This run uses the ASAP7 PDK with modified .lib files. The gates' delay, capacitance and power values were changed, so the results differ from those of the original ASAP7. The other PDK files (.lef, .gds, wire RC) are unchanged.

$ cat src/rtl/uart_tx_con.sv
// UART transmitter with byte FIFO; 8N1 framing, even parity bit added when UART_TX_PARITY_EN is defined.
// Latency: tx falls one clk after a byte is written into an empty FIFO while idle; each bit lasts CLK_FREQ/BAUD clks.
// Backpressure: writes while full are dropped and set the sticky overflow flag; frames run back-to-back while data is buffered.
module uart_tx_con #(
   parameter int CLK_FREQ   = 23000000,
   parameter int BAUD       = 115200,
   parameter int FIFO_DEPTH = 8
) (
   input  logic       clk,
   input  logic       rstn,
   input  logic       wr_en,
   input  logic [7:0] wr_data,
   input  logic       clr_ovf,
   output logic       tx,
   output logic       full,
   output logic       busy,
   output logic [6:0] count,
   output logic       overflow
);

   localparam int DIV = CLK_FREQ / BAUD;
   localparam int BW  = $clog2(DIV);
   localparam int AW  = $clog2(FIFO_DEPTH);
   localparam logic [BW-1:0] BAUD_LAST = BW'(DIV - 1);
   localparam logic [6:0]    DEPTH     = 7'(FIFO_DEPTH);

   localparam logic [2:0] IDLE   = 3'd0;
   localparam logic [2:0] START  = 3'd1;
   localparam logic [2:0] DATA   = 3'd2;
   localparam logic [2:0] STOP   = 3'd3;
`ifdef UART_TX_PARITY_EN
   localparam logic [2:0] PARITY = 3'd4;
`endif

   logic [2:0]    state;
   logic [BW-1:0] baud_cnt;
   logic [2:0]    bit_cnt;
   logic [7:0]    shreg;
   logic [7:0]    mem [FIFO_DEPTH];
   logic [AW-1:0] rd_ptr;
   logic [AW-1:0] wr_ptr;
   logic [7:0]    head;
   logic          baud_end;
   logic          empty;
   logic          push;
   logic          pop;
`ifdef UART_TX_PARITY_EN
   logic          par_bit;
`endif

   assign head     = mem[rd_ptr];
   assign baud_end = (baud_cnt == BAUD_LAST);
   assign empty    = (count == 7'd0);
   assign full     = (count == DEPTH);
   assign busy     = (state != IDLE) || !empty;
   assign push     = wr_en && !full;
   // The head is consumed exactly when the FSM (re)enters START.
   assign pop      = !empty && ((state == IDLE) || ((state == STOP) && baud_end));

   always_ff @(posedge clk) begin
      if (push) begin
         mem[wr_ptr] <= wr_data;
      end
   end

   always_ff @(posedge clk or negedge rstn) begin
      if (!rstn) begin
         wr_ptr   <= '0;
         rd_ptr   <= '0;
         count    <= 7'd0;
         overflow <= 1'b0;
      end else begin
         if (push) begin
            wr_ptr <= wr_ptr + 1'b1;
         end
         if (pop) begin
            rd_ptr <= rd_ptr + 1'b1;
         end
         case ({push, pop})
            2'b10:   count <= count + 7'd1;
            2'b01:   count <= count - 7'd1;
            default: count <= count;
         endcase
         // A dropped write wins over a coincident clear.
         if (wr_en && full) begin
            overflow <= 1'b1;
         end else if (clr_ovf) begin
            overflow <= 1'b0;
         end
      end
   end

   always_ff @(posedge clk or negedge rstn) begin
      if (!rstn) begin
         state    <= IDLE;
         baud_cnt <= '0;
         bit_cnt  <= 3'd0;
         shreg    <= 8'd0;
         tx       <= 1'b1;
`ifdef UART_TX_PARITY_EN
         par_bit  <= 1'b0;
`endif
      end else begin
         case (state)
            IDLE: begin
               if (pop) begin
                  state    <= START;
                  shreg    <= head;
                  tx       <= 1'b0;
                  baud_cnt <= '0;
`ifdef UART_TX_PARITY_EN
                  par_bit  <= ^head;
`endif
               end
            end
            START: begin
               if (baud_end) begin
                  state    <= DATA;
                  tx       <= shreg[0];
                  shreg    <= {1'b0, shreg[7:1]};
                  bit_cnt  <= 3'd0;
                  baud_cnt <= '0;
               end else begin
                  baud_cnt <= baud_cnt + 1'b1;
               end
            end
            DATA: begin
               if (baud_end) begin
                  baud_cnt <= '0;
                  if (bit_cnt == 3'd7) begin
`ifdef UART_TX_PARITY_EN
                     state <= PARITY;
                     tx    <= par_bit;
`else
                     state <= STOP;
                     tx    <= 1'b1;
`endif
                  end else begin
                     tx      <= shreg[0];
                     shreg   <= {1'b0, shreg[7:1]};
                     bit_cnt <= bit_cnt + 3'd1;
                  end
               end else begin
                  baud_cnt <= baud_cnt + 1'b1;
               end
            end
`ifdef UART_TX_PARITY_EN
            PARITY: begin
               if (baud_end) begin
                  state    <= STOP;
                  tx       <= 1'b1;
                  baud_cnt <= '0;
               end else begin
                  baud_cnt <= baud_cnt + 1'b1;
               end
            end
`endif
            STOP: begin
               if (baud_end) begin
                  baud_cnt <= '0;
                  if (pop) begin
                     state <= START;
                     shreg <= head;
                     tx    <= 1'b0;
`ifdef UART_TX_PARITY_EN
                     par_bit <= ^head;
`endif
                  end else begin
                     state <= IDLE;
                  end
               end else begin
                  baud_cnt <= baud_cnt + 1'b1;
               end
            end
            default: begin
               state    <= IDLE;
               tx       <= 1'b1;
               baud_cnt <= '0;
            end
         endcase
      end
   end

endmodule

$ cat config.mk
export PLATFORM = asap7
export DESIGN_NAME = uart_tx_con
export DESIGN_NICKNAME = d
export VERILOG_FILES = /design/src/rtl/uart_tx_con.sv
export SDC_FILE = /design/constraint.sdc
export NUM_CORES = 1
export LEC_CHECK = 0
export BUFFER_PORTS_ARGS = -buffer_cell BUFx2_ASAP7_75t_R
export CAP_MARGIN = 20
export CELL_PAD_IN_SITES_DETAIL_PLACEMENT = 0
export CELL_PAD_IN_SITES_GLOBAL_PLACEMENT = 2
export CORE_AREA = 1.2 1.2 14.9 15.1
export CORNER = TC
export DETAILED_ROUTE_END_ITERATION = 10
export DIE_AREA = 0 0 16.1 16.3
export GPL_ROUTABILITY_DRIVEN = 0
export GPL_TIMING_DRIVEN = 0
export HOLD_SLACK_MARGIN = 5.0
export PLACE_DENSITY = 0.78
export SLEW_MARGIN = 10
export SYNTH_ARGS = -nofsm -noshare
export SYNTH_HDL_FRONTEND = slang
export SYNTH_SLANG_ARGS = --single-unit
export TC_NLDM_LIB_FILES = /design/modified/asap7sc7p5t_AO_RVT_TT_nldm_211120.lib /design/modified/asap7sc7p5t_INVBUF_RVT_TT_nldm_220122.lib /design/modified/asap7sc7p5t_OA_RVT_TT_nldm_211120.lib /design/modified/asap7sc7p5t_SIMPLE_RVT_TT_nldm_211120.lib /design/modified/asap7sc7p5t_SEQ_RVT_TT_nldm_220123.lib
$ cat constraint.sdc
# times in ps, capacitances in fF
create_clock -name clk -period 930 [get_ports clk]
set_input_delay 139.5 -clock clk [delete_from_list [all_inputs] [get_ports clk]]
set_output_delay 139.5 -clock clk [all_outputs]
set_load 2 [all_outputs]
$ cat asap7_excerpts/config.mk
# Some lines of asap7/config.mk
# A value set with ?= is a default, which the design's own settings replace.
export DONT_USE_CELLS          = *x1p*_ASAP7* *xp*_ASAP7*
export DONT_USE_CELLS          += SDF* ICG*
export MIN_ROUTING_LAYER       ?= M2
export MIN_CLK_ROUTING_LAYER   ?= M4
export MAX_ROUTING_LAYER       ?= M7
$ cat asap7_excerpts/tech.lef
# Some lines of asap7/lef/asap7_tech_1x_201209.lef
LAYER M2
  TYPE ROUTING ;
  DIRECTION HORIZONTAL ;
  WIDTH 0.018 ;
  PITCH 0.045 0.036 ;
END M2
LAYER M3
  TYPE ROUTING ;
  DIRECTION VERTICAL ;
  PITCH 0.036 ;
  WIDTH 0.018 ;
END M3
LAYER M4
  TYPE ROUTING ;
  DIRECTION HORIZONTAL ;
  PITCH 0.048 ;
  WIDTH 0.024 ;
END M4
LAYER M5
  TYPE ROUTING ;
  DIRECTION VERTICAL ;
  PITCH 0.048 ;
  WIDTH 0.024 ;
END M5
LAYER M6
  TYPE ROUTING ;
  DIRECTION HORIZONTAL ;
  PITCH 0.064 ;
  WIDTH 0.032 ;
END M6
LAYER M7
  TYPE ROUTING ;
  DIRECTION VERTICAL ;
  PITCH 0.064 ;
  WIDTH 0.032 ;
  TYPE ROUTING ;
  DIRECTION VERTICAL ;
END M7
# Some lines of asap7/lef/asap7sc7p5t_28_R_1x_220121a.lef
SITE asap7sc7p5t
  CLASS CORE ;
  SIZE 0.054 BY 0.270 ;
END asap7sc7p5t
$ cat asap7_excerpts/setRC.tcl
# Some lines of asap7/setRC.tcl
# Resistance in kohm and capacitance in fF, per um of wire. Final timing uses extracted values instead.
set_layer_rc -layer M2 -resistance 4.62311E-02 -capacitance 1.84542E-01
set_layer_rc -layer M3 -resistance 3.63251E-02 -capacitance 1.53955E-01
set_layer_rc -layer M4 -resistance 2.03083E-02 -capacitance 1.89434E-01
set_layer_rc -layer M5 -resistance 1.93005E-02 -capacitance 1.71593E-01
set_layer_rc -layer M6 -resistance 1.18619E-02 -capacitance 1.76146E-01
set_layer_rc -layer M7 -resistance 1.25311E-02 -capacitance 1.47030E-01
set_wire_rc -signal -resistance 3.23151E-02 -capacitance 1.73323E-01
set_wire_rc -clock -resistance 5.13971E-02 -capacitance 1.44549E-01
$ cat asap7_excerpts/modified/cells.lib
/* modified .lib (not the original values) */
/* An excerpt, not the whole library; the values are the modified ones that the flow read. It holds,
   for a selection of cell families, the type with the most total area after synthesis of run 1. It
   also covers part of the worst setup path after layout of run 1. Some of that path's arcs have
   their delay table, with only the index points near the path's slews and loads. Further tables are
   examples, with their first few index points only. All files have the units and conditions of the
   first. Other cells, attributes and tables are omitted. */
/* /design/modified/asap7sc7p5t_AO_RVT_TT_nldm_211120.lib (modified) */
library (asap7sc7p5t_AO_RVT_TT_nldm_211120) {
  delay_model : table_lookup;
  capacitive_load_unit (1,ff);
  leakage_power_unit : "1pW";
  time_unit : "1ps";
  voltage_unit : "1V";
  nom_voltage : 0.7;
  lu_table_template (delay_template_7x7_x1) {
    variable_1 : input_net_transition;
    variable_2 : total_output_net_capacitance;
  }
  power_lut_template (power_template_7x7_x1) {
    variable_1 : input_transition_time;
    variable_2 : total_output_net_capacitance;
  }
  cell (AO21x1_ASAP7_75t_R) {
    area : 0.08748;
    leakage_power () {
      value : 203.839;
    }
    pin (Y) {
      direction : output;
      function : "(A1 * A2) + (B)";
      max_capacitance : 46.08;
      timing () {
        related_pin : "A1";
        timing_sense : positive_unate;
        timing_type : combinational;
        cell_rise (delay_template_7x7_x1) {
          index_1 ("5, 10, 20");
          index_2 ("0.72, 1.44");
          values ( \
            "10.602, 12.6828", \
            "11.3064, 13.3863", \
            "12.6004, 14.6825" \
          );
        }
      }
      internal_power () {
        related_pin : "B";
        when : "(!A1 * !A2)";
        rise_power (power_template_7x7_x1) {
          index_1 ("5, 10");
          index_2 ("0.72, 1.44");
          values ( \
            "0.0869219, 0.0904084", \
            "0.0833443, 0.0866338" \
          );
        }
      }
    }
    pin (A1) {
      direction : input;
      capacitance : 0.45038;
      rise_capacitance : 0.45038;
      fall_capacitance : 0.443458;
    }
    pin (A2) {
      direction : input;
      capacitance : 0.461716;
      rise_capacitance : 0.461716;
      fall_capacitance : 0.461384;
    }
    pin (B) {
      direction : input;
      capacitance : 0.462297;
      rise_capacitance : 0.457253;
      fall_capacitance : 0.462297;
    }
  }
}
/* /design/modified/asap7sc7p5t_INVBUF_RVT_TT_nldm_220122.lib (modified) */
library (asap7sc7p5t_INVBUF_RVT_TT_nldm_211120) {
  lu_table_template (delay_template_7x7_x1) {
    variable_1 : input_net_transition;
    variable_2 : total_output_net_capacitance;
  }
  cell (BUFx2_ASAP7_75t_R) {
    area : 0.0729;
    pin (Y) {
      direction : output;
      function : "A";
      max_capacitance : 92.16;
      timing () {
        related_pin : "A";
        timing_sense : positive_unate;
        timing_type : combinational;
        cell_fall (delay_template_7x7_x1) {
          index_1 ("10, 20, 40");
          index_2 ("1.44, 2.88, 5.76");
          values ( \
            "20.7589, 23.9214, 29.3427", \
            "24.5493, 27.6237, 32.976", \
            "31.1794, 34.4242, 39.8669" \
          );
        }
      }
    }
    pin (A) {
      direction : input;
      capacitance : 0.560993;
      rise_capacitance : 0.560993;
      fall_capacitance : 0.560941;
    }
  }
  cell (BUFx6f_ASAP7_75t_R) {
    area : 0.1458;
    leakage_power () {
      value : 773.524;
    }
    pin (Y) {
      direction : output;
      function : "A";
      max_capacitance : 184.32;
    }
    pin (A) {
      direction : input;
      capacitance : 1.26301;
      rise_capacitance : 1.26177;
      fall_capacitance : 1.26301;
    }
  }
  cell (INVx1_ASAP7_75t_R) {
    area : 0.04374;
    leakage_power () {
      value : 87.9931;
    }
    pin (Y) {
      direction : output;
      function : "!A";
      max_capacitance : 46.08;
      timing () {
        related_pin : "A";
        timing_sense : negative_unate;
        timing_type : combinational;
        cell_fall (delay_template_7x7_x1) {
          index_1 ("20, 40");
          index_2 ("0.72, 1.44, 2.88");
          values ( \
            "7.37745, 9.76324, 13.4332", \
            "9.68637, 13.0105, 17.9457" \
          );
        }
      }
    }
    pin (A) {
      direction : input;
      capacitance : 0.607529;
      rise_capacitance : 0.607529;
      fall_capacitance : 0.607254;
    }
  }
}
/* /design/modified/asap7sc7p5t_OA_RVT_TT_nldm_211120.lib (modified) */
library (asap7sc7p5t_OA_RVT_TT_nldm_211120) {
  lu_table_template (delay_template_7x7_x1) {
    variable_1 : input_net_transition;
    variable_2 : total_output_net_capacitance;
  }
  cell (OA21x2_ASAP7_75t_R) {
    area : 0.10206;
    leakage_power () {
      value : 343.196;
    }
    pin (Y) {
      direction : output;
      function : "(A1 * B) + (A2 * B)";
      max_capacitance : 92.16;
      timing () {
        related_pin : "A1";
        timing_sense : positive_unate;
        timing_type : combinational;
        cell_rise (delay_template_7x7_x1) {
          index_1 ("5, 10");
          index_2 ("1.44, 2.88, 5.76");
          values ( \
            "13.883, 16.3104, 20.5234", \
            "14.8841, 17.3098, 21.5176" \
          );
        }
      }
    }
    pin (A1) {
      direction : input;
      capacitance : 0.54359;
      rise_capacitance : 0.536202;
      fall_capacitance : 0.54359;
    }
    pin (A2) {
      direction : input;
      capacitance : 0.573193;
      rise_capacitance : 0.572246;
      fall_capacitance : 0.573193;
    }
    pin (B) {
      direction : input;
      capacitance : 0.561201;
      rise_capacitance : 0.561201;
      fall_capacitance : 0.553809;
    }
  }
}
/* /design/modified/asap7sc7p5t_SIMPLE_RVT_TT_nldm_211120.lib (modified) */
library (asap7sc7p5t_SIMPLE_RVT_TT_nldm_211120) {
  lu_table_template (delay_template_7x7_x1) {
    variable_1 : input_net_transition;
    variable_2 : total_output_net_capacitance;
  }
  power_lut_template (power_template_7x7_x1) {
    variable_1 : input_transition_time;
    variable_2 : total_output_net_capacitance;
  }
  cell (AND3x1_ASAP7_75t_R) {
    area : 0.08748;
    pin (Y) {
      direction : output;
      function : "(A * B * C)";
      max_capacitance : 46.08;
      timing () {
        related_pin : "C";
        timing_sense : positive_unate;
        timing_type : combinational;
        cell_rise (delay_template_7x7_x1) {
          index_1 ("10, 20");
          index_2 ("5.76, 11.52");
          values ( \
            "26.8552, 40.119", \
            "27.8526, 41.1132" \
          );
        }
      }
    }
    pin (A) {
      direction : input;
      capacitance : 0.595653;
      rise_capacitance : 0.594993;
      fall_capacitance : 0.595653;
    }
    pin (B) {
      direction : input;
      capacitance : 0.558545;
      rise_capacitance : 0.558545;
      fall_capacitance : 0.546512;
    }
    pin (C) {
      direction : input;
      capacitance : 0.557813;
      rise_capacitance : 0.557813;
      fall_capacitance : 0.54467;
    }
  }
  cell (AND4x1_ASAP7_75t_R) {
    area : 0.10206;
    leakage_power () {
      value : 191.626;
    }
    pin (Y) {
      direction : output;
      function : "(A * B * C * D)";
      max_capacitance : 46.08;
    }
    pin (A) {
      direction : input;
      capacitance : 0.600566;
      rise_capacitance : 0.599398;
      fall_capacitance : 0.600566;
    }
    pin (B) {
      direction : input;
      capacitance : 0.558046;
      rise_capacitance : 0.558046;
      fall_capacitance : 0.546581;
    }
    pin (C) {
      direction : input;
      capacitance : 0.554797;
      rise_capacitance : 0.554797;
      fall_capacitance : 0.541451;
    }
    pin (D) {
      direction : input;
      capacitance : 0.573457;
      rise_capacitance : 0.573457;
      fall_capacitance : 0.56035;
    }
  }
  cell (FAx1_ASAP7_75t_R) {
    area : 0.20412;
    leakage_power () {
      value : 375.575;
    }
    pin (CON) {
      direction : output;
      function : "(!A * !B) + (!A * !CI) + (!B * !CI)";
      max_capacitance : 46.08;
      timing () {
        related_pin : "A";
        timing_sense : negative_unate;
        timing_type : combinational;
        cell_rise (delay_template_7x7_x1) {
          index_1 ("5, 10");
          index_2 ("0.72, 1.44, 2.88");
          values ( \
            "11.8519, 15.3286, 22.244", \
            "12.8391, 16.349, 23.2559" \
          );
        }
      }
    }
    pin (SN) {
      direction : output;
      function : "(A * B * !CI) + (A * !B * CI) + (!A * B * CI) + (!A * !B * !CI)";
      max_capacitance : 46.08;
    }
    pin (A) {
      direction : input;
      capacitance : 1.75388;
      rise_capacitance : 1.75036;
      fall_capacitance : 1.75388;
    }
    pin (B) {
      direction : input;
      capacitance : 1.91684;
      rise_capacitance : 1.91603;
      fall_capacitance : 1.91684;
    }
    pin (CI) {
      direction : input;
      capacitance : 1.43468;
      rise_capacitance : 1.43261;
      fall_capacitance : 1.43468;
    }
  }
  cell (NAND2x1_ASAP7_75t_R) {
    area : 0.08748;
    leakage_power () {
      value : 110.395;
    }
    pin (Y) {
      direction : output;
      function : "(!A) + (!B)";
      max_capacitance : 46.08;
      timing () {
        related_pin : "A";
        timing_sense : negative_unate;
        timing_type : combinational;
        cell_rise (delay_template_7x7_x1) {
          index_1 ("5, 10");
          index_2 ("0.72, 1.44, 2.88");
          values ( \
            "7.57528, 9.73915, 13.9596", \
            "8.82752, 11.0624, 15.2688" \
          );
        }
      }
    }
    pin (A) {
      direction : input;
      capacitance : 1.00999;
      rise_capacitance : 1.00999;
      fall_capacitance : 0.97305;
    }
    pin (B) {
      direction : input;
      capacitance : 1.01014;
      rise_capacitance : 1.00862;
      fall_capacitance : 1.01014;
    }
  }
  cell (NOR2x1_ASAP7_75t_R) {
    area : 0.08748;
    leakage_power () {
      value : 118.17;
    }
    pin (Y) {
      direction : output;
      function : "(!A * !B)";
      max_capacitance : 46.08;
      timing () {
        related_pin : "A";
        timing_sense : negative_unate;
        timing_type : combinational;
        cell_rise (delay_template_7x7_x1) {
          index_1 ("5, 10");
          index_2 ("0.72, 1.44, 2.88");
          values ( \
            "6.45732, 8.40936, 12.2549", \
            "7.50346, 9.4709, 13.3364" \
          );
        }
      }
      internal_power () {
        related_pin : "B";
        rise_power (power_template_7x7_x1) {
          index_1 ("5, 10");
          index_2 ("0.72, 1.44");
          values ( \
            "0.164218, 0.167437", \
            "0.159012, 0.163964" \
          );
        }
      }
    }
    pin (A) {
      direction : input;
      capacitance : 1.00136;
      rise_capacitance : 0.963743;
      fall_capacitance : 1.00136;
    }
    pin (B) {
      direction : input;
      capacitance : 1.01718;
      rise_capacitance : 1.01718;
      fall_capacitance : 1.01471;
    }
  }
  cell (OR3x1_ASAP7_75t_R) {
    area : 0.08748;
    leakage_power () {
      value : 181.767;
    }
    pin (Y) {
      direction : output;
      function : "(A) + (B) + (C)";
      max_capacitance : 46.08;
      timing () {
        related_pin : "A";
        timing_sense : positive_unate;
        timing_type : combinational;
        cell_rise (delay_template_7x7_x1) {
          index_1 ("5, 10");
          index_2 ("0.72, 1.44, 2.88");
          values ( \
            "11.309, 13.9102, 18.8536", \
            "12.7333, 15.3297, 20.2808" \
          );
        }
      }
    }
    pin (A) {
      direction : input;
      capacitance : 0.496868;
      rise_capacitance : 0.496868;
      fall_capacitance : 0.495106;
    }
    pin (B) {
      direction : input;
      capacitance : 0.464572;
      rise_capacitance : 0.455064;
      fall_capacitance : 0.464572;
    }
    pin (C) {
      direction : input;
      capacitance : 0.464812;
      rise_capacitance : 0.454417;
      fall_capacitance : 0.464812;
    }
  }
  cell (TIEHIx1_ASAP7_75t_R) {
    area : 0.04374;
    leakage_power () {
      value : 1.2451;
    }
    pin (H) {
      direction : output;
      function : "1";
    }
  }
  cell (XNOR2x2_ASAP7_75t_R) {
    area : 0.16038;
    leakage_power () {
      value : 463.613;
    }
    pin (Y) {
      direction : output;
      function : "(A * B) + (!A * !B)";
      max_capacitance : 92.16;
      timing () {
        related_pin : "A";
        timing_sense : positive_unate;
        timing_type : combinational;
        when : "B";
        cell_rise (delay_template_7x7_x1) {
          index_1 ("5, 10");
          index_2 ("1.44, 2.88");
          values ( \
            "13.8533, 16.1913", \
            "14.5838, 16.9214" \
          );
        }
      }
    }
    pin (A) {
      direction : input;
      capacitance : 0.729491;
      rise_capacitance : 0.726295;
      fall_capacitance : 0.729491;
    }
    pin (B) {
      direction : input;
      capacitance : 0.705261;
      rise_capacitance : 0.705261;
      fall_capacitance : 0.626827;
    }
  }
}
/* /design/modified/asap7sc7p5t_SEQ_RVT_TT_nldm_220123.lib (modified) */
library (asap7sc7p5t_SEQ_RVT_TT_nldm_220123) {
  lu_table_template (delay_template_7x7) {
    variable_1 : input_net_transition;
    variable_2 : total_output_net_capacitance;
  }
  power_lut_template (passive_power_template_7x1) {
    variable_1 : input_transition_time;
  }
  cell (DFFASRHQNx1_ASAP7_75t_R) {
    area : 0.37908;
    pin (QN) {
      direction : output;
      function : "IQN";
      max_capacitance : 46.08;
      timing () {
        related_pin : "CLK";
        timing_sense : non_unate;
        timing_type : rising_edge;
        cell_rise (delay_template_7x7) {
          index_1 ("20, 40");
          index_2 ("5.76, 11.52, 23.04");
          values ( \
            "92.6167, 119.346, 169.777", \
            "98.7526, 125.455, 176.059" \
          );
        }
      }
    }
    pin (CLK) {
      direction : input;
      capacitance : 0.398093;
      rise_capacitance : 0.398093;
      fall_capacitance : 0.396543;
    }
    pin (D) {
      direction : input;
      capacitance : 0.483044;
      rise_capacitance : 0.483044;
      fall_capacitance : 0.480529;
    }
    pin (RESETN) {
      direction : input;
      capacitance : 0.636219;
      rise_capacitance : 0.636219;
      fall_capacitance : 0.634099;
    }
    pin (SETN) {
      direction : input;
      capacitance : 0.928327;
      rise_capacitance : 0.926426;
      fall_capacitance : 0.928327;
    }
    ff (IQN,IQNN) {
      clear : "!SETN";
      clocked_on : "CLK";
      next_state : "!D";
      preset : "!RESETN";
    }
  }
  cell (DFFHQNx1_ASAP7_75t_R) {
    area : 0.2916;
    leakage_power () {
      value : 498.529;
    }
    pin (QN) {
      direction : output;
      function : "IQN";
      max_capacitance : 46.08;
    }
    pin (CLK) {
      direction : input;
      capacitance : 0.408273;
      rise_capacitance : 0.408042;
      fall_capacitance : 0.408273;
      internal_power () {
        when : "(!D * !QN)";
        fall_power (passive_power_template_7x1) {
          index_1 ("5, 10, 20");
          values ( \
            "0.418901, 0.416396, 0.412089" \
          );
        }
      }
    }
    pin (D) {
      direction : input;
      capacitance : 0.480587;
      rise_capacitance : 0.480587;
      fall_capacitance : 0.477907;
    }
    ff (IQN,IQNN) {
      clocked_on : "CLK";
      next_state : "!D";
    }
  }
}
The following results are with the modified .lib, not the original.
## After elaboration in Yosys (flattened, before gate mapping)

Memories as Yosys holds them, arrays and structs flattened.
Index checks and enable logic that the tools add are counted.
Widths: inputs -> output; s select.

- Muxes and demuxes: 31
- Reduce and logical (&&, ||, !) cells: 20
- Equal/unequal tests: 14
- $add $sub $neg: 6

Operators by type and width:

| operator | count |
|---|---|
| $mux 8 | 7 |
| $pmux 8 s4 | 1 |
| $mux 3 | 8 |
| $pmux 8 s2 | 1 |
| $pmux 7 s2 | 1 |
| $ne 2x2->1 const B | 6 |
| $pmux 3 s4 | 1 |
| $mux 1 | 10 |
| $reduce_and 5->1 | 2 |
| $add 3x1->3 const B | 3 |
| $add 8x1->8 const B | 1 |
| $eq 8x8->1 const B | 1 |
| $add 7x1->7 const B | 1 |
| $eq 7x4->1 const B | 1 |
| $logic_not 7->1 | 1 |
| $sub 7x1->7 const B | 1 |
| $eq 3x2->1 const B | 2 |
| $pmux 3 s2 | 1 |
| $reduce_bool 2->1 | 3 |
| $logic_and 1x1->1 | 4 |
| $pmux 1 s4 | 1 |
| $reduce_and 4->1 | 1 |
| $reduce_bool 4->1 | 1 |
| $eq 3x1->1 const B | 1 |
| 9 further kinds | 11 |

- Memories: 1
- Bits in registers: 37
- Output and inout port bits: 11
- Bits in writable memories: 64
- Bits of input ports: 12
- Logic and storage cells: 81

Memory list:

| memory | depth | width | read ports | clocked after Yosys merged registers in | wr ports | line | text |
|---|---|---|---|---|---|---|---|
| mem | 8 | 8 | 1 | 0 | 1 | 39 | `logic [7:0] mem [FIFO_DEPTH];` |

## Depth between registers and ports, before layout

Gate-level depths: netlist of run 1.

- Word-level depth: 7
- Depth in mapped cells: 12
- Gate-level depth less buffers: 10

## Least setup slack after synthesis of run 1

Ideal clock, no wire load.

- Kind: input -> register
- From: in wr_en
- To: reg count[6]
- Path buffers: 0
- Arrival: 317.6 ps
- Path slack: 592.2 ps
- Cell stages on the path: 9
- Setup time: 20.1 ps
- Data required time: 909.9 ps
- Path through: INVx1 -> NOR2x2 -> OR4x1 -> INVx2 -> FAx1 -> OR5x2 -> INVx1 -> AO33x2 -> XNOR2x2

- Longest elaborated chain between the ends: 3
- Elaborated cells between the ends (all ways): 5
- Classes of those cells: eq/ne: 2; mux: 1; reduce/logical: 2

RTL lines:

| element | line | text |
|---|---|---|
| start: declaration | 11 | `input logic wr_en,` |
| $logic_and 1x1->1 (*) | 56 | `assign push = wr_en && !full;` |
| $eq 2x1->1 or $eq 2x2->1 (tied branches) | 79 | `case ({push, pop})` |
| $pmux 7 s2 or $reduce_bool 2->1 (tied branches) | - |  |
| end signal: assignment | 80 | `2'b10: count <= count + 7'd1;` |
| end signal: assignment | 81 | `2'b01: count <= count - 7'd1;` |
| end signal: assignment | 82 | `default: count <= count;` |
| end: declaration | 17 | `output logic [6:0] count,` |

Every way passes the cells marked *; elsewhere a longest branch is shown, timed or not.
A chain may end at the register's enable or synchronous reset.

## Worst setup path after layout of run 1

- From: reg count[3]
- To: out busy

- Longest elaborated chain between the ends: 3

RTL lines:

| element | line | text |
|---|---|---|
| $logic_not 7->1 | 53 | `assign empty = (count == 7'd0);` |
| $logic_not 1->1 | 55 | `assign busy = (state != IDLE) \|\| !empty;` |
| $logic_or 1x1->1 | 55 |  |
| end: declaration | 16 | `output logic busy,` |

Every way passes these cells.

## The excerpt's cells in the synthesized netlist of run 1

Instances and area:

| cell | count | total area (um2) |
|---|---|---|
| DFFHQNx1 | 64 | 18.662 |
| DFFASRHQNx1 | 36 | 13.647 |
| AO21x1 | 82 | 7.173 |
| NOR2x1 | 46 | 4.024 |
| OA21x2 | 33 | 3.368 |
| NAND2x1 | 38 | 3.324 |
| OR3x1 | 26 | 2.274 |
| XNOR2x2 | 12 | 1.925 |
| AND4x1 | 16 | 1.633 |
| INVx1 | 33 | 1.443 |
| BUFx6f | 8 | 1.166 |
| AND3x1 | 11 | 0.962 |
| BUFx2 | 13 | 0.948 |
| FAx1 | 1 | 0.204 |
| TIEHIx1 | 1 | 0.044 |
| other types (22) | 115 | 12.626 |
| all cells | 535 | 73.425 |

## Slew, load and delay along the final worst setup path of run 1

With extracted wires. A load is pins plus wire; the timer also models wire resistance, so a delay can differ from the table's value at that load.

- Kind: register -> output
- Clock arrival at the launching flip-flop: 67.3 ps

Arc by arc:

| cell | timing arc | edges | wire delay to the input (ps) | input transition (ps) | load (fF) | arc delay (ps) |
|---|---|---|---|---|---|---|
| DFFASRHQNx1 | CLK to QN | rise to rise | 0.0 | 27.5 | 6.28 | 97.1 |
| AND4x1 | B to Y | rise to rise | 0.6 | 76.2 | 2.39 | 29.2 |
| AND3x1 | C to Y | rise to rise | 0.2 | 17.7 | 6.40 | 28.6 |
| INVx1 | A to Y | rise to fall | 1.1 | 37.2 | 1.69 | 13.3 |
| BUFx2 | A to Y | fall to fall | 0.2 | 15.1 | 2.21 | 24.2 |

- Arrival: 261.9 ps
- Data required time: 790.5 ps
- Path slack: 528.6 ps

The following results are with the modified .lib, not the original.
==> results of run 1 <==
[path summary, 6_finish.rpt]
path                           from          end  slack, ps  cells past startpoint
max                        count[3]         busy        529                      4
min                        shreg[5]     shreg[5]         54                      1
max reg2reg                count[3]     count[6]        585                     11
min reg2reg                shreg[5]     shreg[5]         54                      1
max in group asynchronous      rstn           tx        770                      1
min in group asynchronous      rstn  baud_cnt[5]         88                      1
[worst register-to-register path, stage by stage (launching register included)]
cell	delay [ps]
DFFASRHQNx1	99
INVx1	24
AND3x1	18
BUFx6f	18
NOR2x2	9
OR4x1	40
INVx2	12
FAx1	22
OR5x2	50
INVx1	7
AO33x2	17
XNOR2x2	13
[routing by layer]
metal / share of wire / wire (um)
M7: 0 / 0
M6: 0 / 0
M5: 0.020 / 30
M4: 0.068 / 102
M3: 0.46 / 695
M2: 0.45 / 680
[state kept, by name, summed over array words and instances, names as in the netlist]
name	flops
state	2
wr_ptr	3
tx	1
shreg	8
bit_cnt	3
rd_ptr	3
count	7
baud_cnt	8
overflow	1
mem	64
[power breakdown]
part           total [uW]  leakage, uW  switching, uW  internal, uW
registers             184       0.0454           36.6           147
logic                 141       0.0834           64.9          76.3
clock network        57.5      0.00330           43.2          14.3
total                 383        0.132            145           238
[final cells by class]
| class | count | area, um^2 | area share |
|---|---|---|---|
| Buffer | 31 | 3.19 | 0.0394 |
| Clock buffer | 10 | 0.991 | 0.0122 |
| Tie cell | 36 | 1.57 | 0.0194 |
| Timing Repair Buffer | 22 | 1.60 | 0.0198 |
| Clock inverter | 6 | 0.554 | 0.00684 |
| Sequential cell | 100 | 32.3 | 0.399 |
| Tap cell | 100 | 2.92 | 0.0360 |
| Inverter | 34 | 1.50 | 0.0185 |
| Multi-Input combinational cell | 369 | 36.4 | 0.449 |
[per-stage QoR]
stage	setup WS [ps]	power [uW]	hold WS, ps	std cells
detailed placement	556	329	54.7	692
CTS	524	385	54.0	708
floorplan	592	306	53.0	570
finish	529	383	53.6	708
global route	513	400	55.6	708
global placement	557	328	55.5	692
[synth_stat cells (all sizes together)]
library cell,number,area (um^2)
AND2,17,1.49
AND3,12,1.06
AND4,17,1.75
AND5,1,0.117
AO21,82,7.17
AO22,4,0.525
AO31,2,0.467
AO33,1,0.146
AOI21,11,1.28
BUF,31,3.19
DFFASRHQN,36,13.6
DFFHQN,64,18.7
FA,1,0.204
INV,34,1.50
NAND2,38,3.32
NOR2,47,4.17
OA21,33,3.37
OA211,21,2.45
OAI21,10,1.17
OAI22,1,0.146
OR2,23,2.01
OR3,26,2.27
OR4,5,0.554
OR5,2,0.262
TIEHI,1,0.0437
XNOR2,14,2.27
XOR2,1,0.160
[logic make-up after synthesis]
logic type	count (synthesis)
and+or+nand+nor	188
AOI/OAI and AO/OA	165
other	1
xor gates and xnor gates	15
adders and majority gates	1
buffers and inverters	65
DFF	100
==> out/qor.csv, run 1 <==
metric,value,unit
Core ar.,184,um^2
PwrDens,4720,nW/um^2
"antenna viol nets, final",0,
Remaining DRCs,0,
post_cts resized,0,
DP HPWL,1.08,mm
via density per instance,6.97,
CP required,791,ps
final core occ,0.441,
startpoint types,flip-flop,
"slowest stage delay, CP",97,ps
routed via count,4934,
synth unique cells,37,
post-synthesis sequential area ratio,0.440,
Yosys reg bits,100,
"most common cell after layout, fill and taps aside",AO21x1,
Mean Syn Cell Area,0.137,um^2
later-pin clock latency in the skew report,71,ps
RSZ-0062 raised after global routing,false,
nets,616,
GR peak layer,M2,
status,finished clean,
post-synthesis xor/xnor area fraction,0.0332,
"Cell Area, Synth",73.4,um^2
combinational family with the most area after synthesis,simple AND/OR/NAND/NOR gates,
M2 Use GR,0.179,
share of layout cells above drive strength 1,0.309,
Tightest Pin Transition,150,ps
largest net degree at the start of global routing,37,
first-pass GRT wire length,2.37,mm
clock sinks,100,
worst hold path class,reg -> reg,
Max-cap violations,0,
row cnt,50,
Crit Path Category,reg -> out,
Critical Path AT,262,ps
num ports,23,
M3 Track Usage GR,0.134,
Simple-Gate Fraction of Synth Area,0.232,
crit share post-route,0.432,
fill count,968,
Initial Utilization,0.400,
Crit path buffers/inverters,2,
H-tree levels,3,
CP max FO,9,
Setup Viol. Count Final,0,
ANT cells,0,
Yosys warnings,1,
die area,262,um^2
"Setup Fix Bufs, Post-CTS",0,
cts bufs inserted,9,
die height,16.3,um
"Hold Vio Cnt, Final",0,
Worst-path clk slew,30,ps
Max Slew Vio Count,0,
total negative setup slack,0,ps
cells after synthesis,535,
Overflow after GRT,0,
"Slowest-stage cell, CP",DFFASRHQNx1,
M4 usage,0.0173,
leak pwr,0.132,uW
Routed WL per cell,2.13,um
minimum clock period,401,ps
Starting DRT DRC Count,122,
Total GRT Usage,0.0714,
DIE WIDTH,16.1,um
vias in the first global route,4479,
Worst Clk Skew,5.84,ps
"leading cell types in the layout, fill and taps excluded","AO21x1, DFFHQNx1, NOR2x1, NAND2x1",
fmax,2490,MHz
Slew Limit Headroom,0.533,
port bufs,22,
Worst path top cell family by delay,flip-flops,
post-synthesis adder-cell area fraction,0.00278,
final WL,1.51,mm
worst path cell trace,AND4x1 > AND3x1 > INVx1 > BUFx2,
Peak VDD IR,0.000987,V
CTS tree,done,
DR pass1 iterations,3,
final instance area,81.0,um^2
area grow syn2layout,10.3,%
compound-gate portion of the synthesized area,0.228,
CTS root buf,BUFx4,
Placed Area,79.5,um^2
kind of end point of the critical path,output port,
CTS Hold Bufs,0,
Clock Tree Buf Depth,2,
Note: power is estimated with default switching activity, not from simulation.
==> run 2: changes to the inputs <==
ABC_AREA = 1   (was unset)
CORE_AREA = 1.2 1.2 15.2 15.4   (was 1.2 1.2 14.9 15.1)
DIE_AREA = 0 0 16.4 16.6   (was 0 0 16.1 16.3)
clock period = 323 ps   (was 930 ps; I/O delays follow)
The following results are with the modified .lib, not the original.
==> out/qor.csv, run 2 <==
metric,value,unit,change
Worst Clk Skew,5.71,ps,was 5.84 ps
PwrDens,13400,nW/um^2,was 4720 nW/um^2
"most common cell after layout, fill and taps aside",OA21x2,,was AO21x1
Critical Path AT,362,ps,was 262 ps
DIE WIDTH,16.4,um,was 16.1 um
cells after synthesis,529,,was 535
most common flop cell mapped by yosys,DFFHQNx1,,unchanged
final instance area,82.5,um^2,was 81.0 um^2
Max Slew Vio Count,0,,unchanged
WL M2,647,um,was 680 um
vias in the first global route,4457,,was 4479
DP HPWL,1.03,mm,was 1.08 mm
leak pwr,0.136,uW,was 0.132 uW
die area,272,um^2,was 262 um^2
ANT cells,0,,unchanged
Placed Area,79.0,um^2,was 79.5 um^2
post-synthesis sequential area ratio,0.443,,was 0.440
largest net degree at the start of global routing,37,,unchanged
share of layout cells above drive strength 1,0.385,,was 0.309
Post-synth ARST share,0.360,,unchanged
post-synth top area cell,DFFHQNx1,,unchanged
Core ar.,196,um^2,was 184 um^2
via density per instance,6.59,,was 6.97
Worst-path clk slew,31,ps,was 30 ps
Tightest Pin Transition,150,ps,about the same
Sequential Power Share,0.452,,was 0.480
M4 WL,75,um,was 102 um
Peak VDD IR,0.00340,V,was 0.000987 V
die height,16.6,um,was 16.3 um
sw power,422,uW,was 145 uW
max reg flops,64,,unchanged
CTS tree,done,,unchanged
startpoint types,flip-flop,,unchanged
Biggest register,mem,,unchanged
Remaining DRCs,0,,unchanged
Starting DRT DRC Count,83,,was 122
CTS root buf,BUFx4,,unchanged
CP required,375,ps,was 791 ps
top-area cell type share of the netlist area,0.256,,was 0.254
WL M3,703,um,was 695 um
sw frac,0.383,,was 0.378
final core occ,0.422,,was 0.441
nets,623,,was 616
Overflow after GRT,0,,unchanged
"Hold Vio Cnt, Final",0,,unchanged
GR peak layer,M2,,unchanged
minimum clock period,310,ps,
"Cell Area, Synth",72.9,um^2,was 73.4 um^2
Crit Path Category,reg -> reg,,was reg -> out
Total GRT Usage,0.0653,,was 0.0714
area grow syn2layout,13.2,%,was 10.3%
Comb pwr share,0.366,,was 0.369
final WL,1.44,mm,was 1.51 mm
H-tree levels,3,,unchanged
clock network power share,0.182,,was 0.150
later-pin clock latency in the skew report,70,ps,was 71 ps
"antenna viol nets, final",0,,unchanged
fmax,3230,MHz,
"leading cell types in the layout, fill and taps excluded","OA21x2, NAND2x1, DFFHQNx1, BUFx2, AO21x1",,"was AO21x1, DFFHQNx1, NOR2x1, NAND2x1"
most common cell in the netlist,OA21x2,,was AO21x1
Initial Utilization,0.373,,was 0.400
Setup Viol. Count Final,0,,unchanged
RSZ-0062 raised after global routing,false,,unchanged
largest registers,"mem: 64 flops, baud_cnt: 8 flops, shreg: 8 flops",,unchanged
routed via count,4741,,was 4934
Mean Syn Cell Area,0.138,um^2,was 0.137 um^2
Post-synth top cells,"OA21x2, NAND2x1, DFFHQNx1, AO21x1, DFFASRHQNx1",,"was AO21x1, DFFHQNx1, NOR2x1, NAND2x1, DFFASRHQNx1"
Max-cap violations,0,,unchanged
Slew Limit Headroom,0.530,,was 0.533
Clock Tree Buf Depth,2,,unchanged
kind of end point of the critical path,flip-flop,,was output port
first-pass GRT wire length,2.28,mm,was 2.37 mm
total negative setup slack,0,ps,unchanged
DR pass1 iterations,2,,was 3
Int Power,680,uW,was 238 uW
leading post-synthesis cells by cell area,"DFFHQNx1, DFFASRHQNx1, OA21x2",,"was DFFHQNx1, DFFASRHQNx1, AO21x1"
Tot Pwr,1100,uW,was 383 uW
M4 usage,0.0194,,was 0.0173
port bufs,21,,was 22
status,finished clean,,unchanged
Yosys reg bits,100,,unchanged
num ports,23,,unchanged
clock sinks,100,,unchanged
cts bufs inserted,9,,unchanged
Yosys warnings,1,,unchanged
M2 Use GR,0.161,,was 0.179
crit share post-route,0.959,,
row cnt,52,,was 50
CP max FO,10,,was 9
M3 Track Usage GR,0.128,,was 0.134
Routed WL per cell,2.00,um,was 2.13 um
worst hold path class,in -> async,,was reg -> reg
synth unique cells,33,,was 37
[run 2: cell types whose count changed after synthesis, sizes merged, moves of 16 or more]
cell | previous run | this run
NAND2 | 38 | 84
OR2 | 23 | 0
AO21 | 82 | 46
XOR2 | 1 | 18
NOR2 | 47 | 30
OR3 | 26 | 10
OA21 | 33 | 105
[run 2: through the flow]
step | hold slack [ps] | std cells | setup slack (ps)
global route | 14.3 | 719 | 1.35
CTS | 14.1 | 718 | 5.39
detailed placement | 51.1 | 689 | 34.6
global placement | 49.6 | 689 | 35.4
finish | 12.1 | 719 | 13.3
floorplan | 19.1 | 564 | 52.3
[run 2: path summary, 6_finish.rpt]
check / startpoint / slack (ps) / to / depth (start not counted)
worst max-delay path: state[0] / 13 / count[4] / 12
worst min-delay path: rstn / 12 / baud_cnt[7] / 2
worst max register to register: state[0] / 13 / count[4] / 12
worst min register to register: mem[6][7] / 48 / mem[6][7] / 1
max in group asynchronous: rstn / 239 / tx / 2
min in group clk: wr_en / 18 / wr_ptr[0] / 4
[run 2: what timing repair did]
action | 4_1_cts | 5_1_grt
setup buffers | 0 | 1
endpoints found under the hold margin | 101 | 0
endpoints found under the setup margin | 0 | 1
resized for setup | 0 | 2
hold buffers | 13 | 0
[run 2: cell families after synthesis]
logic type,after synthesis,synth area share
buffers and inverters,59,0.0504
AO/OA/AOI/OAI,188,0.266
adder cells (fa/ha/maj),1,0.00280
AND/OR/NAND/NOR,162,0.197
flip-flops,100,0.443
other,1,0.000600
XOR/XNOR,18,0.0398
[run 2: power groups by stage]
stage          Combinational, uW  Sequential [uW]  Clock [uW]
3_3_place_gp                 397              507           0
4_1_cts                      406              498         205
5_1_grt                      428              507         215
6_report                     403              498         201
2_1_floorplan                349              498           0
3_5_place_dp                 401              509           0
[run 2: critical path, stage by stage, from the launching register on]
cell and delay (ps):
DFFASRHQNx1 91, BUFx3 34, NOR2x2 10, NOR2x2 13, INVx4 11, AND4x2 28, BUFx12f 22, FAx1 10
INVx1 13, AND3x2 19, NOR2x1 6, XOR2x2 19, AO21x2 11
[run 2: cell type report]
cell class	instances	area (um^2)
Tap cell	104	3.03
Inverter	37	1.75
Fill cell	973	113
Multi-Input combinational cell	369	36.9
Buffer	22	1.94
Clock buffer	11	1.68
Timing Repair Buffer	35	2.57
Tie cell	36	1.57
Sequential cell	100	32.3
Clock inverter	5	0.714
[run 2: routing by layer]
metal / vias up / share of wire
M1: 1890 / -
M2: 2702 / 0.45
M3: 138 / 0.49
M4: 11 / 0.052
M5: 0 / 0.0083
M6: 0 / 0
M7: - / 0
==> run 3: changes to the inputs <==
MAX_ROUTING_LAYER = M5   (was unset)
The following results are with the modified .lib, not the original.
==> out/qor.csv, run 3 (synthesized netlist as in run 2, its figures left out) <==
metric,value,unit,change
fmax,3230,MHz,about the same
Worst path most repeated cell,NOR2x2,,unchanged
Routed WL per cell,2.00,um,about the same
final WL,1.44,mm,about the same
crit share post-route,0.960,,was 0.959
ANT cells,0,,unchanged
Initial Utilization,0.373,,unchanged
largest net degree at the start of global routing,37,,unchanged
Worst Clk Skew,5.61,ps,was 5.71 ps
routed via count,4679,,was 4741
kind of end point of the critical path,flip-flop,,unchanged
total negative setup slack,0,ps,unchanged
port bufs,21,,unchanged
Biggest register,mem,,unchanged
minimum clock period,310,ps,about the same
Max-cap violations,0,,unchanged
H-tree levels,3,,unchanged
die height,16.6,um,unchanged
"most common cell after layout, fill and taps aside",OA21x2,,unchanged
"Slowest-stage cell, CP",DFFASRHQNx1,,unchanged
share of layout cells above drive strength 1,0.385,,unchanged
vias in the first global route,4443,,was 4457
DR pass1 iterations,2,,unchanged
Max Slew Vio Count,0,,unchanged
largest registers,"mem: 64 flops, baud_cnt: 8 flops, shreg: 8 flops",,unchanged
Clock Tree Buf Depth,2,,unchanged
M4 WL,72,um,was 75 um
later-pin clock latency in the skew report,70,ps,about the same
Overflow after GRT,0,,unchanged
PwrDens,13300,nW/um^2,was 13400 nW/um^2
"leading cell types in the layout, fill and taps excluded","OA21x2, NAND2x1, DFFHQNx1, BUFx2, AO21x1",,unchanged
leak pwr,0.136,uW,unchanged
row cnt,52,,unchanged
DP HPWL,1.03,mm,unchanged
Slew Limit Headroom,0.533,,was 0.530
cts bufs inserted,9,,unchanged
Total GRT Usage,0.0850,,was 0.0653
CP max FO,10,,unchanged
"Hold Vio Cnt, Final",0,,unchanged
Tightest Pin Transition,149,ps,was 150 ps
RSZ-0062 raised after global routing,false,,unchanged
status,finished clean,,unchanged
CTS tree,done,,unchanged
Hold Slack,11.9,ps,was 12.1 ps
R2R Setup Slk,13,ps,about the same
first-pass GRT wire length,2.28,mm,unchanged
Crit Path Category,reg -> reg,,unchanged
Starting DRT DRC Count,72,,was 83
WL M3,699,um,was 703 um
Remaining DRCs,0,,unchanged
CP required,375,ps,about the same
WL M2,651,um,was 647 um
num ports,23,,unchanged
Worst-path clk slew,31,ps,about the same
"antenna viol nets, final",0,,unchanged
Core ar.,196,um^2,unchanged
startpoint types,flip-flop,,unchanged
Critical Path AT,362,ps,about the same
area grow syn2layout,13.2,%,unchanged
max reg flops,64,,unchanged
fin cells,719,,unchanged
die area,272,um^2,unchanged
"slowest stage delay, CP",91,ps,about the same
Setup Viol. Count Final,0,,unchanged
DIE WIDTH,16.4,um,unchanged
clock sinks,100,,unchanged
placed insts,689,,unchanged
CTS root buf,BUFx4,,unchanged
via density per instance,6.51,,was 6.59
Peak VDD IR,0.00341,V,was 0.00340 V
worst path cell trace,BUFx3 > NOR2x2 > NOR2x2 > INVx4 > AND4x2 > BUFx12f > FAx1 > INVx1 > AND3x2 > NOR2x1 > XOR2x2 > AO21x2,,unchanged
nets,623,,unchanged
worst hold path class,in -> async,,unchanged
## run 3: report_power, final
| group | total, uW | internal [uW] | switching (uW) |
|---|---|---|---|
| Sequential | 498 | 407 | 90.5 |
| Combinational | 403 | 199 | 204 |
| Clock | 200 | 73.2 | 127 |
## run 3: layer usage
metal / part of all wire / GRT usage
M2: 0.45 / 0.162
M3: 0.49 / 0.127
M4: 0.050 / 0.0194
M5: 0.0091 / 0.00987
M6: 0 / -
M7: 0 / -
## run 3: final cells by class
type | count | area [um^2]
Buffer | 22 | 1.94
Clock buffer | 11 | 1.68
Clock inverter | 5 | 0.714
Fill cell | 973 | 113
Inverter | 37 | 1.75
Multi-Input combinational cell | 369 | 36.9
Sequential cell | 100 | 32.3
Tap cell | 104 | 3.03
Tie cell | 36 | 1.57
Timing Repair Buffer | 35 | 2.57
## run 3: worst paths after layout
check | endpoint | depth (start not counted) | from
worst max-delay path | count[4] | 12 | state[0]
worst min register to register | mem[6][7] | 1 | mem[6][7]
min in group clk | mem[2][7] | 4 | wr_data[7]
max in group asynchronous | tx | 2 | rstn
worst min-delay path | baud_cnt[7] | 2 | rstn
worst max register to register | count[4] | 12 | state[0]
## run 3: critical path: cells and delay by family (launching register included)
kind            cells  cell delay, ps
flops               1              91
compound gates      1              11
fa+ha+maj           1              10
buf+inv             4              81
simple gates        5              76
xor+xnor            1              19
## run 3: what timing repair did
action | 4_1_cts | 5_1_grt
hold buffers | 13 | 0
gates resized for setup | 0 | 2
setup buffers | 0 | 1
hold endpoints to repair | 101 | 0
endpoints found under the setup margin | 0 | 1
## run 3: through the flow
stage | power, uW | cell area [um^2] | worst slack [ps] | utilization
6_report | 1100 | 82.5 | 13.0 | 0.422
5_1_grt | 1150 | 82.5 | 0.810 | 0.422
4_1_cts | 1110 | 82.3 | 5.30 | 0.421
3_5_place_dp | 910 | 79.0 | 34.5 | 0.404
3_3_place_gp | 904 | 79.0 | 35.3 | 0.404
2_1_floorplan | 847 | 74.4 | 52.3 | -
